File: config.mk
export PLATFORM = ihp-sg13g2
export DESIGN_NAME = array_arbiter
export DESIGN_NICKNAME = d
export VERILOG_FILES = /design/src/rtl/array_arbiter_pkg.sv /design/src/rtl/array_arbiter_rr_select.sv /design/src/rtl/array_arbiter.sv
export SDC_FILE = /design/constraint.sdc
export NUM_CORES = 1
export LEC_CHECK = 0
export BUFFER_PORTS_ARGS = -buffer_cell sg13g2_buf_2
export CELL_PAD_IN_SITES_DETAIL_PLACEMENT = 1
export CELL_PAD_IN_SITES_GLOBAL_PLACEMENT = 1
export CORE_MARGIN = 35
export CORE_UTILIZATION = 36
export CTS_CLUSTER_DIAMETER = 100
export DETAILED_ROUTE_END_ITERATION = 7
export HOLD_SLACK_MARGIN = 0.05
export PLACE_DENSITY = 0.85
export RECOVER_POWER = 25
export SYNTH_ARGS = -nofsm -noshare
export SYNTH_HDL_FRONTEND = slang
export SYNTH_SLANG_ARGS = --single-unit
File: constraint.sdc
create_clock -name clk -period 0.9 [get_ports clk]
set_input_delay 0 -clock clk [delete_from_list [all_inputs] [get_ports clk]]
set_output_delay 0 -clock clk [all_outputs]
set_load 0.005 [all_outputs]
File: src/rtl/array_arbiter_pkg.sv
// Shared types for the LC-3b cache metadata array arbiter.
package lc3b_types;

    typedef logic [4:0] lc3b_arr_index;

    typedef enum logic [1:0] {
        INIT   = 2'd0,
        IDLE   = 2'd1,
        ACCESS = 2'd2,
        RESP   = 2'd3
    } arb_state_t;

endpackage

File: src/rtl/array_arbiter_rr_select.sv
// Two-way round-robin picker: on contention the port that did not win last time goes.
module rr_select (
    input  logic [1:0] req,
    input  logic       last_grant,
    output logic       grant_valid,
    output logic       grant
);

    // Pick a winner from the two request lines.
    always_comb begin
        grant_valid = req[0] | req[1];
        case (req)
            2'b11:   grant = ~last_grant;
            2'b10:   grant = 1'b1;
            2'b01:   grant = 1'b0;
            default: grant = 1'b0;
        endcase
    end

endmodule

File: src/rtl/array_arbiter.sv
// Shares one metadata array between two requesters and zero-fills it after every reset.
module array_arbiter
    import lc3b_types::*;
#(
    parameter int width  = 16,
    parameter int height = 32
) (
    input  logic                clk,
    input  logic                reset_n,
    input  logic                req0_read,
    input  logic                req0_write,
    input  lc3b_arr_index       req0_index,
    input  logic [width-1:0]    req0_wdata,
    output logic                resp0,
    output logic [width-1:0]    req0_rdata,
    input  logic                req1_read,
    input  logic                req1_write,
    input  lc3b_arr_index       req1_index,
    input  logic [width-1:0]    req1_wdata,
    output logic                resp1,
    output logic [width-1:0]    req1_rdata,
    output logic                busy,
    output logic                arr_write,
    output lc3b_arr_index       arr_index_in,
    output lc3b_arr_index       arr_index_out,
    output logic [width-1:0]    arr_datain,
    input  logic [width-1:0]    arr_dataout
);

    localparam lc3b_arr_index LAST_INDEX = lc3b_arr_index'(height - 1);

    arb_state_t         state_r;
    lc3b_arr_index      counter_r;
    lc3b_arr_index      index_r;
    logic [width-1:0]   data_r;
    logic               busy_r;
    logic               resp0_r;
    logic               resp1_r;
    logic [width-1:0]   rdata0_r;
    logic [width-1:0]   rdata1_r;
    logic               last_grant_r;
    logic               owner_r;
    logic               owner_write_r;

    logic [1:0]         req_s;
    logic               grant_valid_s;
    logic               grant_s;

    assign req_s = {req1_read | req1_write, req0_read | req0_write};

    rr_select u_rr_select (
        .req         (req_s),
        .last_grant  (last_grant_r),
        .grant_valid (grant_valid_s),
        .grant       (grant_s)
    );

    // Sweep, arbitration and access sequencing; array index/data are registered and held.
    always_ff @(posedge clk or negedge reset_n) begin
        if (!reset_n) begin
            state_r       <= INIT;
            counter_r     <= 5'd0;
            index_r       <= 5'd0;
            data_r        <= '0;
            busy_r        <= 1'b1;
            resp0_r       <= 1'b0;
            resp1_r       <= 1'b0;
            rdata0_r      <= '0;
            rdata1_r      <= '0;
            last_grant_r  <= 1'b1;
            owner_r       <= 1'b0;
            owner_write_r <= 1'b0;
        end else begin
            case (state_r)
                INIT: begin
                    data_r <= '0;
                    if (counter_r == LAST_INDEX) begin
                        state_r <= IDLE;
                        busy_r  <= 1'b0;
                    end else begin
                        counter_r <= counter_r + 5'd1;
                        index_r   <= counter_r + 5'd1;
                    end
                end
                IDLE: begin
                    if (grant_valid_s) begin
                        owner_r       <= grant_s;
                        owner_write_r <= grant_s ? req1_write : req0_write;
                        index_r       <= grant_s ? req1_index : req0_index;
                        data_r        <= grant_s ? req1_wdata : req0_wdata;
                        state_r       <= ACCESS;
                    end
                end
                ACCESS: begin
                    // Capture happens on the same edge as the write, so rdata is the pre-write value.
                    if (owner_r) begin
                        rdata1_r <= arr_dataout;
                        resp1_r  <= 1'b1;
                    end else begin
                        rdata0_r <= arr_dataout;
                        resp0_r  <= 1'b1;
                    end
                    state_r <= RESP;
                end
                RESP: begin
                    resp0_r      <= 1'b0;
                    resp1_r      <= 1'b0;
                    last_grant_r <= owner_r;
                    state_r      <= IDLE;
                end
                default: begin
                    state_r <= INIT;
                end
            endcase
        end
    end

    // Write enable follows state directly so it is already high while reset is held.
    always_comb begin
        case (state_r)
            INIT:    arr_write = 1'b1;
            ACCESS:  arr_write = owner_write_r;
            default: arr_write = 1'b0;
        endcase
    end

    assign arr_index_in  = index_r;
    assign arr_index_out = index_r;
    assign arr_datain    = data_r;
    assign busy          = busy_r;
    assign resp0         = resp0_r;
    assign resp1         = resp1_r;
    assign req0_rdata    = rdata0_r;
    assign req1_rdata    = rdata1_r;

endmodule

File: ihp-sg13g2_excerpts/config.mk
# Some lines of ihp-sg13g2/config.mk
# The design's config.mk overrides what is set with ?=.
export DONT_USE_CELLS += \
sg13g2_lgcp_1 \
sg13g2_sighold \
sg13g2_slgcp_1 \
sg13g2_dfrbp_2
export IO_PLACER_V ?= Metal2
export IO_PLACER_H ?= Metal3
export CORE_MARGIN ?= 17.5
export PLACE_DENSITY ?= 0.65
export MIN_ROUTING_LAYER    ?= Metal2
export MAX_ROUTING_LAYER    ?= Metal5
File: ihp-sg13g2_excerpts/tech.lef
# Some lines of ihp-sg13g2/lef/sg13g2_tech.lef
LAYER Metal1
  TYPE ROUTING ;
  DIRECTION HORIZONTAL ;
  PITCH 0.42 ;
  WIDTH 0.16 ;
END Metal1
LAYER Metal2
  TYPE ROUTING ;
  DIRECTION VERTICAL ;
  PITCH 0.48 ;
  WIDTH 0.20 ;
END Metal2
LAYER Metal3
  TYPE ROUTING ;
  DIRECTION HORIZONTAL ;
  PITCH 0.42 ;
  WIDTH 0.20 ;
END Metal3
LAYER Metal4
  TYPE ROUTING ;
  DIRECTION VERTICAL ;
  PITCH 0.48 ;
  WIDTH 0.20 ;
END Metal4
LAYER Metal5
  TYPE ROUTING ;
  DIRECTION HORIZONTAL ;
  PITCH 0.42 ;
  WIDTH 0.20 ;
END Metal5
# Some lines of ihp-sg13g2/lef/sg13g2_stdcell.lef
SITE CoreSite
  CLASS CORE ;
  SIZE 0.48 BY 3.78 ;
END CoreSite
File: ihp-sg13g2_excerpts/setRC.tcl
# Some lines of ihp-sg13g2/setRC.tcl
# Resistance in kohm and capacitance in pF, per um of wire. Final timing uses extracted values instead.
set_layer_rc -layer Metal2 -resistance 2.53519E-03 -capacitance 1.69121E-04
set_layer_rc -layer Metal3 -resistance 1.54329E-03 -capacitance 1.82832E-04
set_layer_rc -layer Metal4 -resistance 6.31424E-04 -capacitance 1.66454E-04
set_layer_rc -layer Metal5 -resistance 6.84051E-04 -capacitance 8.57431E-05
set_wire_rc -signal -resistance 2.07259E-03 -capacitance 1.73072E-04
set_wire_rc -clock -resistance 2.48603E-03 -capacitance 1.44812E-04
File: ihp-sg13g2_excerpts/cells.lib
/* Excerpt of the cell library that the flow read, with its values unchanged. Cells: for some kinds
   of gate, the type with the most instances after synthesis of the first run. It also covers part
   of the worst setup path after synthesis of the first run. Some of that path's arcs have their
   delay table, with only the index points near the path's slews and loads. Other cells, attributes
   and tables are omitted. */
/* ihp-sg13g2/lib/sg13g2_stdcell_typ_1p20V_25C.lib */
library (sg13g2_stdcell_typ_1p20V_25C) {
  delay_model : table_lookup;
  capacitive_load_unit (1,pf);
  leakage_power_unit : "1pW";
  time_unit : "1ns";
  voltage_unit : "1V";
  nom_temperature : 25;
  nom_voltage : 1.2;
  operating_conditions (sg13g2_stdcell_typ_1p20V_25C) {
    process : 1;
    temperature : 25;
    voltage : 1.2;
  }
  lu_table_template (TIMING_DELAY_7x7ds1) {
    variable_1 : input_net_transition;
    variable_2 : total_output_net_capacitance;
  }
  cell (sg13g2_a21oi_2) {
    area : 14.5152;
    pin (Y) {
      direction : "output";
      function : "!((A1*A2)+B1)";
      timing () {
        related_pin : "A2";
        timing_sense : negative_unate;
        timing_type : combinational;
        cell_fall (TIMING_DELAY_7x7ds1) {
          index_1 ("0.0186, 0.0966");
          index_2 ("0.001, 0.0468, 0.078");
          values ( \
            "0.0407251, 0.137925, 0.202065", \
            "0.0687005, 0.175312, 0.239961" \
          );
        }
      }
    }
    pin (A1) {
      direction : "input";
      capacitance : 0.00581304;
    }
    pin (A2) {
      direction : "input";
      capacitance : 0.00608028;
    }
    pin (B1) {
      direction : "input";
      capacitance : 0.00564011;
    }
  }
  cell (sg13g2_a22oi_1) {
    area : 10.8486;
    cell_leakage_power : 138.865;
    pin (Y) {
      direction : "output";
      function : "!((A1*A2)+(B1*B2))";
    }
    pin (A1) {
      direction : "input";
      capacitance : 0.00310361;
    }
    pin (A2) {
      direction : "input";
      capacitance : 0.00309569;
    }
    pin (B1) {
      direction : "input";
      capacitance : 0.00303787;
    }
    pin (B2) {
      direction : "input";
      capacitance : 0.00301539;
    }
  }
  cell (sg13g2_and4_1) {
    area : 14.5152;
    pin (X) {
      direction : "output";
      function : "(A*B*C*D)";
      timing () {
        related_pin : "B";
        timing_sense : positive_unate;
        timing_type : combinational;
        cell_rise (TIMING_DELAY_7x7ds1) {
          index_1 ("0.0186, 0.0966");
          index_2 ("0.001, 0.0234");
          values ( \
            "0.127583, 0.210797", \
            "0.157046, 0.240545" \
          );
        }
      }
    }
    pin (A) {
      direction : "input";
      capacitance : 0.00236977;
    }
    pin (B) {
      direction : "input";
      capacitance : 0.00249579;
    }
    pin (C) {
      direction : "input";
      capacitance : 0.00249119;
    }
    pin (D) {
      direction : "input";
      capacitance : 0.00249915;
    }
  }
  cell (sg13g2_buf_8) {
    area : 23.5872;
    pin (X) {
      direction : "output";
      function : "A";
      timing () {
        related_pin : "A";
        timing_sense : positive_unate;
        timing_type : combinational;
        cell_rise (TIMING_DELAY_7x7ds1) {
          index_1 ("0.0186, 0.0966, 0.174");
          index_2 ("0.001, 0.1872, 0.312");
          values ( \
            "0.0558704, 0.128711, 0.172578", \
            "0.0936785, 0.167695, 0.211413", \
            "0.118276, 0.194256, 0.23788" \
          );
        }
      }
    }
    pin (A) {
      direction : "input";
      capacitance : 0.00856578;
    }
  }
  cell (sg13g2_dfrbpq_1) {
    area : 48.9888;
    cell_leakage_power : 510.516;
    pin (Q) {
      direction : "output";
      function : "IQ";
      timing () {
        related_pin : "CLK";
        timing_sense : non_unate;
        timing_type : rising_edge;
        cell_rise (TIMING_DELAY_7x7ds1) {
          index_1 ("0.0186, 0.0966, 0.174");
          index_2 ("0.001, 0.0234");
          values ( \
            "0.156312, 0.221556", \
            "0.193883, 0.259702", \
            "0.219552, 0.28525" \
          );
        }
      }
    }
    pin (CLK) {
      direction : "input";
      capacitance : 0.00276968;
    }
    pin (D) {
      direction : "input";
      capacitance : 0.00141962;
    }
    pin (RESET_B) {
      direction : "input";
      capacitance : 0.00508666;
    }
    ff (IQ,IQN) {
      clear : "RESET_B'";
      clocked_on : "CLK";
      next_state : "D";
    }
  }
  cell (sg13g2_inv_1) {
    area : 5.4432;
    cell_leakage_power : 63.0032;
    pin (Y) {
      direction : "output";
      function : "!(A)";
    }
    pin (A) {
      direction : "input";
      capacitance : 0.00286745;
    }
  }
  cell (sg13g2_mux2_1) {
    area : 18.144;
    cell_leakage_power : 246.339;
    pin (X) {
      direction : "output";
      function : "(!S*A0)+(S*A1)";
    }
    pin (A0) {
      direction : "input";
      capacitance : 0.00278055;
    }
    pin (A1) {
      direction : "input";
      capacitance : 0.00288461;
    }
    pin (S) {
      direction : "input";
      capacitance : 0.00505031;
    }
  }
  cell (sg13g2_nand2_1) {
    area : 7.2576;
    cell_leakage_power : 81.2456;
    pin (Y) {
      direction : "output";
      function : "!(A*B)";
    }
    pin (A) {
      direction : "input";
      capacitance : 0.00288593;
    }
    pin (B) {
      direction : "input";
      capacitance : 0.00297812;
    }
  }
  cell (sg13g2_nor2_2) {
    area : 10.8864;
    pin (Y) {
      direction : "output";
      function : "!(A+B)";
      timing () {
        related_pin : "A";
        timing_sense : negative_unate;
        timing_type : combinational;
        cell_rise (TIMING_DELAY_7x7ds1) {
          index_1 ("0.0186, 0.0966");
          index_2 ("0.001, 0.0234");
          values ( \
            "0.0393946, 0.106203", \
            "0.0627281, 0.136898" \
          );
        }
      }
    }
    pin (A) {
      direction : "input";
      capacitance : 0.00580332;
    }
    pin (B) {
      direction : "input";
      capacitance : 0.00560432;
    }
  }
}
=== Word-level counts from Yosys, hierarchy flattened ===
Cells that the tools add are included.

* Flip-flop bits (word level): 66
* Bits of input ports: 64
* Output and inout port bits: 62
* Logic and storage cells: 60

* $add $sub $neg: 1
* Equal/unequal tests: 11
* Mux-type cells: 17
* Bitwise operators: 6
* Reduce and logical (&&, ||, !) cells: 13

{| class="wikitable"
|+ Operators with widths
! operator !! count
|-
| $mux 16 || 2
|-
| $pmux 16 s2 || 1
|-
| $reduce_and 2->1 || 9
|-
| $mux 5 || 3
|-
| $ne 2x2->1 const B || 5
|-
| $pmux 5 s2 || 1
|-
| $eq 2x2->1 const B || 4
|-
| $pmux 1 s2 || 4
|-
| $pmux 2 s4 || 1
|-
| $add 5x1->5 const B || 1
|-
| $eq 5x5->1 const B || 1
|-
| $mux 2 || 2
|-
| $reduce_bool 2->1 || 2
|-
| $mux 1 || 3
|-
| $not 1->1 || 3
|-
| $or 1x1->1 || 3
|-
| $reduce_and 3->1 || 1
|-
| $eq 2x1->1 const B || 1
|-
| $logic_not 2->1 || 1
|}

=== Depth between registers and ports, before layout ===
Gate-level depths: netlist of the first run.

* Depth after elaboration: 6
* Mapped depth: 7
* Mapped depth without buffers: 5

=== By module ===
Synthesis of the first run repeated with hierarchy kept, for this count alone.

* Cells, all modules: 256
* Area, all modules: 5,437.8 µm²

{| class="wikitable"
|+ Modules (own cells, without submodules)
! module !! times used !! cells each !! area an instance (µm²) !! seq. area each (µm²)
|-
| array_arbiter || 1 || 253 || 5,414.2 || 3,233.3
|-
| rr_select || 1 || 3 || 23.6 || 0.0
|}

=== Worst setup path after synthesis of the first run ===
No wires, ideal clock.

* Path kind: flip-flop to flip-flop
* Start point: register counter_r[0]
* End point: register index_r[3], in the netlist arr_index_in[3]
* Library setup time: 119 ps
* Data arrival time: 868 ps
* Data required time: 781 ps
* Path slack: -87 ps
* Stages on the path, launching flop included: 8
* Buffers on the path: 2
* Clock period less this slack: 987 ps
* Cell sequence: dfrbpq_1 buf_8 and4_1 a21oi_2 nor2_2 buf_8 a221oi_1 a21o_1

* Word-level cells in the longest chain between the ends: 3
* Elaborated cells between the ends (all ways): 6
* Classes of those cells: add/sub: 1; eq/ne: 2; mux: 2; reduce/logical: 1

{| class="wikitable"
|+ RTL lines
! item !! RTL line !! text
|-
| start: declaration || array_arbiter.sv:33 || <nowiki>lc3b_arr_index counter_r;</nowiki>
|-
| start signal: assignment || array_arbiter.sv:81 || <nowiki>counter_r <= counter_r + 5'd1;</nowiki>
|-
| $add 5x1->5 or $eq 5x5->1 (tied branches) || array_arbiter.sv:82, array_arbiter.sv:77 ||
|-
| $mux 5 or $ne 2x2->1 (tied branches) || - ||
|-
| $pmux 5 s2 or $reduce_and 3->1 (tied branches) || - ||
|-
| end signal: assignment || array_arbiter.sv:82 || <nowiki>index_r <= counter_r + 5'd1;</nowiki>
|-
| end signal: assignment || array_arbiter.sv:89 || <nowiki>index_r <= grant_s ? req1_index : req0_index;</nowiki>
|-
| end: declaration || array_arbiter.sv:34 || <nowiki>lc3b_arr_index index_r;</nowiki>
|}

Parallel ways exist; a longest one is shown, timed or not. The select of a mux whose other input is x is not followed.
A chain may end at the register's enable or synchronous reset.

=== Worst setup path after layout of the first run ===
* Start point: register counter_r[2]
* End point: register index_r[0], in the netlist arr_index_in[0]

* Word-level cells in the longest chain between the ends: 3

{| class="wikitable"
|+ RTL lines
! item !! RTL line !! text
|-
| $eq 5x5->1 || array_arbiter.sv:77 || <nowiki>if (counter_r == LAST_INDEX) begin</nowiki>
|-
| $ne 2x2->1 (no source line) || - ||
|-
| $reduce_and 3->1 (no source line) || - ||
|}

Every way passes these cells.

=== The excerpt's cells in the synthesized netlist of the first run ===
{| class="wikitable"
|+ Cells by type
! library cell !! count !! area (µm²)
|-
| dfrbpq_1 || 66 || 3,233.3
|-
| mux2_1 || 48 || 870.9
|-
| inv_1 || 21 || 114.3
|-
| a22oi_1 || 16 || 173.6
|-
| nand2_1 || 12 || 87.1
|-
| buf_8 || 3 || 70.8
|-
| nor2_2 || 3 || 32.7
|-
| a21oi_2 || 2 || 29.0
|-
| and4_1 || 1 || 14.5
|-
| other types (17) || 64 || 693.1
|-
| all cells || 236 || 5,319.2
|}

=== Cell delays on the worst setup path before layout of the first run ===
No wires, ideal clock.

* Path kind: flip-flop to flip-flop
* Launch clock arrival: 0.0000 ns

{| class="wikitable"
|+ Arcs
! library cell !! timing arc !! transitions !! slew at the input (ns) !! fanout !! output load (pF) !! cell delay (ns) !! arrival at the output (ns)
|-
| dfrbpq_1 || CLK to Q || rise to rise || 0.0000 || 1 || 0.0087 || 0.1698 || 0.1698
|-
| buf_8 || A to X || rise to rise || 0.0467 || 8 || 0.0284 || 0.0803 || 0.2500
|-
| and4_1 || B to X || rise to rise || 0.0288 || 3 || 0.0136 || 0.1782 || 0.4282
|-
| a21oi_2 || A2 to Y || rise to fall || 0.0796 || 5 || 0.0188 || 0.1033 || 0.5316
|-
| nor2_2 || A to Y || fall to rise || 0.0806 || 2 || 0.0116 || 0.0925 || 0.6240
|-
| buf_8 || A to X || rise to rise || 0.0752 || 10 || 0.0274 || 0.0938 || 0.7178
|-
| a221oi_1 || C1 to Y || rise to fall || 0.0296 || 1 || 0.0026 || 0.0325 || 0.7503
|-
| a21o_1 || B1 to X || fall to fall || 0.0822 || 1 || 0.0014 || 0.1178 || 0.8681
|}

* Data arrival time: 0.8681 ns
* Data required time: 0.7809 ns
* Path slack: -0.0873 ns

==> metrics.md, run 1 <==
| Metric | Value |
|---|---|
| Final setup vio count | 52 |
| Number of max-cap violations | 0 |
| Xor/xnor share of the synthesized area | roughly 1.6% |
| GRT Total Usage | 6.35% |
| Mux share of post-synthesis cell area | 16.4% |
| Initial antenna violation count | 0 |
| Io pins | 126 |
| Layout Utilization | 59.6% |
| Die area | 36,700 sq um |
| PD cells | 1600 nW/um^2 |
| Share of post-route cells with drive strength above 1 | 38.4% |
| TritonCTS buffer count | 17 |
| Compound-gate portion of the synthesized area | 9.95% |
| Total clock sinks | 66 |
| Normalized max-slew margin | about 91% |
| Routed wl Metal3 | slightly below 8000 microns |
| Antenna diodes | 0 |
| Post-Syn Area | 5320 sq um |
| Number of vias per cell | 5.62 |
| Iteration count of the initial detailed-routing pass | 4 |
| Final hold violation count | 0 |
| Yosys warns | 1 |
| Syn_nets | 300 |
| Via count | 2,821 |
| TritonCTS clock tree | done |
| Max-fanout violation count | 1 |
| Crit-path cells | and4_1 -> a21oi_2 -> nor2_2 -> buf_2 -> a21o_1 |
| Worst hold stages | 5 |
| Simple-Gate Fraction of Synth Area | under 10% |
| Worst vdd ir | between 0.015 and 0.02 V |
| Synth unique cells | 26 |
| Synth area leaders | dfrbpq_1 (61%), mux2_1 (16%), a22oi_1 (3.3%), a21o_1 (2.4%), inv_1 (2.1%) |
| CP bufs+invs | 1 |
| R2R Setup Slk | -90 ps |
| Startpoint Class | flip-flop |
| Initial DRC Count | 129 |
| Metal2 WL | 9970 microns |
| #FFs+latches synth | 66 |
| Rows | 31 |
| Post-layout net count | 554 |
| Wire length per cell | 36.4 microns |
| Metal4 WL | 378 microns |
| RSZ-0062 raised after global routing | yes |
| Setup WS post-layout | -91.3 ps |
| Max Freq | 1010 MHz |
| Antenna Nets Post-Route | 0 |
| Fill cell count | 875 |
| Syn avg cell area | about 23 sq um |
| Final hold slack | 86.0 ps |
| Die Y | 192 microns |
| Final Max Slew Viols | 0 |
| Post-synthesis sequential area ratio | 60.8% |
| FF+latch area | around 3200 sq um |
| Worst-Skew Late Latency | ~330 ps |
| Critical Path Stages | 5 |
| CP max stage delay | 200 ps |
| Worst-Margin Slew | 234 ps |
| Status | finished, violations left |
| Tightest Hold Check Type | in -> reg |
| CP Capture Type | flip-flop |
| Cells after synthesis | between 200 and 250 |
| CP Data Required Time | around 1100 ps |
| Total negative setup slack | -1680 ps |
| Clock transition at path regs | around 30 ps |
| Clock skew | ~4.3 ps |
| Core Footprint | 14,200 sq um |
| Area of the multi-input gates | 1820 sq um |
| Minimum clock period | 991 ps |
| CP delay by family, top | simple AND/OR/NAND/NOR gates |
| Die X | 192 microns |
| Global route overflow | 0 |
| Worst-path maximum fanout | 8 |
| Period utilisation layout | 110% |
| CTS Root Cell | buf_4 |
| GPL Wtd Cong | ~0.58 |
| Cell count of the worst reg-to-reg path | 5 |
| First-pass GRT wire length | 24,900 microns |
| Critical Path AT | 1210 ps |
| Largest net degree at the start of global routing | 17 |
| Failing checks | max-fanout violations, negative setup slack |
| Total leakage power | about 390 nW |
| CP max stage cell | dfrbpq_2 |
| Critical path class | reg -> reg |
| Max clock buf depth | 2 |
| Post-synth top area share | between 60% and 70% |
| Area leader, netlist | dfrbpq_1 |
| DRC Markers | 0 |
| Area Growth Syn to Fin | 59.5% |
| Vias in the first global route | 2,989 |
| Tap cells | 0 |
| Main combinational cell family by area after synthesis | multiplexers |
| H-tree levels | 4 |
| DPL Wire Length | about 13,000 microns |
| Pre-CTS WS | -90.1 ps |
| Initial Util | 37.4% |
| # port buffers | 125 |
| Detailed Route WL | 18,300 microns |
layout by cell type, fill, tap and decap left out, drive strengths merged:
master	netlist	final
nor2b	1	1
nand3	2	2
nor4	1	1
inv	21	35
a22oi	16	16
o21ai	3	3
a21o	10	10
nand2b	3	3
xnor2	4	4
xor2	2	2
a21oi	13	13
or2	5	5
mux2	48	48
dfrbpq	66	66
nor3	2	2
dlygate4sd3	0	61
a221oi	5	5
nand2	12	12
and4	1	1
nor2	4	4
buf	17	208
through the flow:
stage / power (mW) / instances / area [sq um]
after detailed placement: 10.5 / 394 / 6710
after floorplan: 8.52 / 236 / 5350
after global placement: 10.3 / 394 / 6710
after CTS: 13.1 / 489 / 8290
after global routing: 14.3 / 502 / 8480
final: 13.6 / 502 / 8480
final cells by class:
| cell class | instances | area share, % |
|---|---|---|
| timing repair buffer | 252 | 33.4 |
| inverter | 21 | 1.41 |
| clock inverter | 14 | 0.898 |
| sequential | 66 | 38.2 |
| clock buffer | 17 | 4.62 |
| multi-input combinational | 132 | 21.4 |
path summary, 6_finish.rpt:
check | end | start
max | arr_index_in[0] | counter_r[2]
min | owner_write_r | req0_write
max reg2reg | arr_index_in[0] | counter_r[2]
min reg2reg | busy | busy
max in group asynchronous | req1_rdata[9] | reset_n
min in group asynchronous | arr_datain[13] | reset_n
logic make-up after synthesis:
logic type / after synthesis
compound gates: 47
flops: 66
xor+xnor: 6
buf+inv: 38
mux: 48
simple gates: 31
cells in the mapped netlist:
cell and instances:
mux2_1 48, inv_1 21, nand2_1 12, xnor2_1 4
buf_8 3, and4_1 1, nor4_2 1, or2_1 5
xor2_1 2, o21ai_1 3, a21oi_2 2, dfrbpq_1 66
nand3_1 2, a22oi_1 16, nor2b_1 1, buf_2 6
a21oi_1 11, nor2_2 3, a221oi_1 5, buf_4 2
nor2_1 1, buf_1 6, nand2b_1 2, a21o_1 10
nor3_1 2, nand2b_2 1
routing by layer:
layer	vias up	part of all wire, %	GRT usage [%]
Metal1	1403	-	-
Metal2	1373	55	16.0
Metal3	45	43	10.0
Metal4	0	2.1	0
Metal5	-	0	0
registers in the layout (all words and copies together), names as in the netlist:
register,flops
req0_rdata,16
counter_r,5
owner_write_r,1
resp0,1
req1_rdata,16
arr_index_in,5
arr_datain,16
resp1,1
state_r,2
last_grant_r,1
busy,1
owner_r,1
repair_timing:
action,4_1_cts,5_1_grt
endpoints found under the setup margin,40,56
endpoints found under the hold margin,62,0
setup buffers,3,15
pin swaps,11,26
hold buffers,61,0
gates resized for setup,16,29
where the power goes:
part	total, mW	internal, mW	switching [mW]
clock network	2.27	1.38	0.888
registers	6.47	5.92	0.544
logic	4.81	2.69	2.12
total	13.6	10.0	3.55
tightest hold or removal path: stages:
cell and delay (ps):
buf_2 70, buf_1 110, a21oi_1 80, nor3_1 50
a21o_1 80
(Power assumes the default switching activity.)
==> run 2: changes to the inputs <==
Settings changed: SKIP_CTS_REPAIR_TIMING set to 1.
==> run 2 against run 1 <==
The flow still finishes with violations (max-fanout violations, negative setup slack). Power decreased by 1.6%. Cell count shrank 1.2%. Sequential cell count did not move. Sequential power about the same. Wire length shrank 0.78%. Fmax down 3.4%. Die area stayed put. First-iteration DRC count shrank 25%. Critical endpoint is now arr_datain[11]. Largest power group unchanged.
==> metrics.md, run 2 (synthesis gave the netlist of run 1 again) <==
| Metric | Value |
|---|---|
| Wire length per cell | around 37 microns |
| H-tree levels | 4 |
| DRC Markers | 0 |
| Antenna diodes | 0 |
| First-pass GRT wire length | roughly 21,000 microns |
| Area after DPL | approximately 6700 sq um |
| Worst hold stages | 4 |
| Initial DRC Count | 97 |
| Detailed Route WL | 18,100 microns |
| GPL Wtd Cong | just under 0.6 |
| Critical Path AT | 1240 ps |
| CP max stage delay | between 150 and 200 ps |
| Commonest non-fill, non-tap cells in the layout | buf_2 (138), dlygate4sd3_1 (61), dfrbpq_1 (60), mux2_1 (48), buf_1 (35) |
| Io pins | 126 |
| Pre-CTS WS | -90.1 ps |
| Die X | 192 microns |
| Max clock buf depth | 2 |
| Status | finished, violations left |
| Worst-path maximum fanout | 8 |
| CP Capture Type | flip-flop |
| Post-layout net count | 548 |
| CP max stage cell | dfrbpq_1 |
| Final hold violation count | 0 |
| DPL Wire Length | 12,600 microns |
| Final Max Slew Viols | 0 |
| # port buffers | ~130 |
| Share of post-route cells with drive strength above 1 | 37.5% |
| Worst-Skew Late Latency | 330 ps |
| Global route overflow | 0 |
| CTS Root Cell | buf_4 |
| TritonCTS clock tree | done |
| R2R Path End | arr_datain[11] |
| Minimum clock period | 1030 ps |
| Dpl cells | between 300 and 400 |
| Number of vias per cell | 5.52 |
| GRT Total Usage | 5.41% |
| Total leakage power | 398 nW |
| Metal4 WL | around 230 microns |
| RSZ-0062 raised after global routing | yes |
| Tightest Hold Check Type | in -> reg |
| Finished Layout Cells | 496 |
| Tap cells | 0 |
| Die area | about 37,000 sq um |
| Startpoint Class | flip-flop |
| Antenna Nets Post-Route | 0 |
| Metal2 WL | 9910 microns |
| Normalized max-slew margin | 90.1% |
| Final hold slack | 48.6 ps |
| Core Footprint | 14,200 sq um |
| Hold_sp | req1_read |
| Clock skew | 2.82 ps |
| Max Freq | 974 MHz |
| Setup WS post-layout | -127 ps |
| Total clock sinks | 66 |
| R2r startpoint | last_grant_r |
| WHS Endpoint | state_r[0] |
| Via count | around 2,700 |
| Failing checks | max-fanout violations, negative setup slack |
| DR top layer | Metal4 |
| TritonCTS buffer count | 17 |
| Vias in the first global route | 2,662 |
| Area Growth Syn to Fin | 57.4% |
| Rows | 31 |
| Cell area after layout | 8370 sq um |
| Iteration count of the initial detailed-routing pass | 4 |
| Total Power | 13.3 mW |
| Initial antenna violation count | 0 |
| Routed wl Metal3 | ~8000 microns |
| R2R Setup Slk | -130 ps |
| Worst vdd ir | 0.0146 V |
| Layout Utilization | 58.8% |
| Cell count of the worst reg-to-reg path | 7 |
| Period utilisation layout | 114% |
| Most common cell after layout, fill and taps aside | buf_2 |
| Worst-Margin Slew | 249 ps |
| CP Data Required Time | 1110 ps |
| Total negative setup slack | -1600 ps |
| Die Y | between 150 and 200 microns |
| Initial Util | a little under two fifths |
| Critical path class | reg -> reg |
| Final setup vio count | 38 |
| Clock transition at path regs | 30 ps |
| Largest net degree at the start of global routing | 17 |
| Crit-path cells | inv_2 -> a21oi_2 -> buf_2 -> buf_8 -> mux2_1 -> a22oi_1 -> inv_1 |
| Number of max-cap violations | 0 |
| Fill cell count | just under 900 |
| PD cells | 1590 nW/um^2 |
| Max-fanout violation count | 1 |
run 2: layout make-up:
class	instances	area, sq um	area share [%]
inverters	21	116	1.39
clock buffers	17	392	4.68
clock inverters	14	76.2	0.910
multi-input cells	132	1790	21.4
flip-flops and latches	66	3240	38.8
repair buffers	246	2750	32.8
run 2: worst max-delay path by stage:
stage	cells past startpoint	to	startpoint	slack [ps]
floorplan	7	arr_index_in[3]	counter_r[0]	-70
global placement	6	arr_datain[1]	last_grant_r	-10
detailed placement	6	arr_index_in[0]	last_grant_r	-90
CTS	6	arr_index_in[0]	last_grant_r	-100
global route	7	arr_datain[11]	last_grant_r	-190
finish	7	arr_datain[11]	last_grant_r	-130
run 2: per-layer routing:
layer | global-route usage [%] | vias up
Metal4 | 0 | 0
Metal1 | - | 1390
Metal3 | 9.71 | 31
Metal5 | 0 | -
Metal2 | 12.1 | 1319
run 2: worst max-delay path, delay by kind of cell, from the launching register on:
kind | cells | cell delay (ps)
flops | 1 | 190
mux | 1 | 160
compound gates | 2 | 230
buf+inv | 4 | 320
run 2: where the power goes:
part,internal [mW],switching [mW]
clock,1.38,0.887
sequential,5.92,0.533
combinational,2.56,2.05
==> run 3: changes to the inputs <==
Settings changed: SETUP_SLACK_MARGIN set to 0.15.
==> run 3 against run 2 <==
The flow still finishes with violations (max-fanout violations, negative setup slack). Fmax up 6.4%. Power is 2.8% higher. Core utilization is 1.4 points higher. Sequential cell count stayed put. Via count is 2.3% higher. Die area did not move. Clock skew rose by 4.3 ps. Setup slack improved by 62 ps. Non-clock buffer count rose by 5. Combinational power up 6.7%. Critical endpoint is now arr_datain[0]. Largest cell class unchanged.
==> metrics.md, run 3 (synthesis gave the netlist of run 1 again) <==
| Metric | Value |
|---|---|
| Status | finished, violations left |
| Failing checks | max-fanout violations, negative setup slack |
| Period utilisation layout | 107% |
| Antenna diodes | 0 |
| H-tree levels | 4 |
| CP bufs+invs | 4 |
| Initial DRC Count | 142 |
| Critical Path Source | last_grant_r |
| Initial Util | 37.4% |
| R2R Path End | arr_datain[0] |
| Hold_sp | req0_write |
| Max clock buf depth | 2 |
| Normalized max-slew margin | 90.8% |
| TritonCTS buffer count | 17 |
| CP max stage cell | dfrbpq_2 |
| First-pass GRT wire length | ~21,000 microns |
| Pre-CTS WS | -78.6 ps |
| Tightest Hold Check Type | in -> reg |
| Worst-path maximum fanout | 5 |
| Total Power | about 14 mW |
| Layout Utilization | 60.2% |
| Clock transition at path regs | ~30 ps |
| Number of vias per cell | 5.58 |
| Iteration count of the initial detailed-routing pass | 4 |
| Vias in the first global route | 2,613 |
| Worst hold stages | 5 |
| Grt Metal4 use | 0.0119% |
| Post-layout net count | around 550 |
| Setup WS post-layout | -64.9 ps |
| R2R Setup Slk | -60 ps |
| TritonCTS clock tree | done |
| Number of max-cap violations | 0 |
| Die X | about 190 microns |
| Initial antenna violation count | 0 |
| Most common cell after layout, fill and taps aside | buf_2 |
| Tap cells | 0 |
| Die area | 36,700 sq um |
| DRC Markers | 0 |
| Io pins | 126 |
| Commonest non-fill, non-tap cells in the layout | buf_2 (134), dfrbpq_1 (63), dlygate4sd3_1 (63), mux2_1 (48), buf_1 (37) |
| Largest net degree at the start of global routing | 17 |
| Startpoint Class | flip-flop |
| WHS Endpoint | state_r[0] |
| R2r startpoint | last_grant_r |
| Clock skew | 7.16 ps |
| Die Y | 192 microns |
| Final setup vio count | 20 |
| Total clock sinks | 66 |
| Metal3 Usage GRT | 9.45% |
| Cell count of the worst reg-to-reg path | 7 |
| Worst vdd ir | 0.0207 V |
| Global route overflow | 0 |
| GRT busiest layer | Metal2 |
| Critical Path Stages | 7 |
| CTS Root Cell | buf_4 |
| Max Freq | 1040 MHz |
| Total leakage power | 386 nW |
| PD cells | 1600 nW/um^2 |
| Final Max Slew Viols | 0 |
| Rows | 31 |
| Critical path class | reg -> reg |
| Via count | approximately 2,800 |
| Core Footprint | 14,200 sq um |
| Worst-Margin Slew | 232 ps |
| Total negative setup slack | -673 ps |
| DPL Wire Length | 12,600 microns |
| GPL Wtd Cong | 0.568 |
| GRT Total Usage | 5.41% |
| Wire length per cell | 36.8 microns |
| Minimum clock period | 965 ps |
| Worst-Skew Late Latency | 340 ps |
| CP Capture Type | flip-flop |
| CP delay by family, top | buffers and inverters |
| Max-fanout violation count | 1 |
| Detailed Route WL | 18,500 microns |
| Crit-path cells | inv_4 -> a21oi_2 -> buf_1 -> buf_8 -> mux2_1 -> a22oi_1 -> inv_1 |
| RSZ-0062 raised after global routing | yes |
| Share of post-route cells with drive strength above 1 | 37.1% |
| Final hold slack | between 60 and 70 ps |
| Antenna Nets Post-Route | 0 |
| Final hold violation count | 0 |
| # port buffers | 125 |
| CP max stage delay | 200 ps |
| Critical Path AT | 1180 ps |
| CP Data Required Time | 1120 ps |
| Area Growth Syn to Fin | 61.1% |
| GRT Metal2 Usage | 12.5% |
==> run 3: worst max-delay path by stage <==
| stage | endpoint | slack, ps |
|---|---|---|
| floorplan | arr_index_in[3] | -70 |
| global placement | arr_index_in[4] | -30 |
| detailed placement | arr_index_in[3] | -80 |
| CTS | arr_datain[14] | -80 |
| global route | arr_index_in[0] | -120 |
| finish | arr_datain[0] | -60 |
==> run 3: cell type report <==
| cell class | count | area [sq um] |
|---|---|---|
| timing repair buffer | 251 | 2930 |
| sequential | 66 | 3240 |
| clock inverter | 14 | 76.2 |
| multi-input combinational | 132 | 1800 |
| inverter | 21 | 120 |
| fill | 868 | 5660 |
| clock buffer | 18 | 399 |
==> run 3: per-stage QoR <==
| stage | cell area, sq um | cells |
|---|---|---|
| global route | 8570 | 502 |
| floorplan | 5380 | 236 |
| CTS | 7260 | 424 |
| finish | 8570 | 502 |
| detailed placement | 6790 | 392 |
| global placement | 6790 | 392 |
==> run 3: worst register-to-register path, delay by kind of cell (launching register included) <==
kind | cells | stage delay [ps]
buffers and inverters | 4 | 280
AOI/OAI and AO/OA | 2 | 210
DFF | 1 | 200
muxes | 1 | 160
==> run 3: routing by layer <==
metal	wire, microns	up-vias	part of all wire [%]
Metal5	0	-	0
Metal4	493	0	2.7
Metal3	7730	48	42
Metal2	10200	1358	55
Metal1	-	1396	-
==> run 3: power by group <==
group / switching, mW / internal (mW)
clock network: 0.913 / 1.40
registers: 0.560 / 5.91
logic: 2.04 / 2.88
total: 3.51 / 10.2
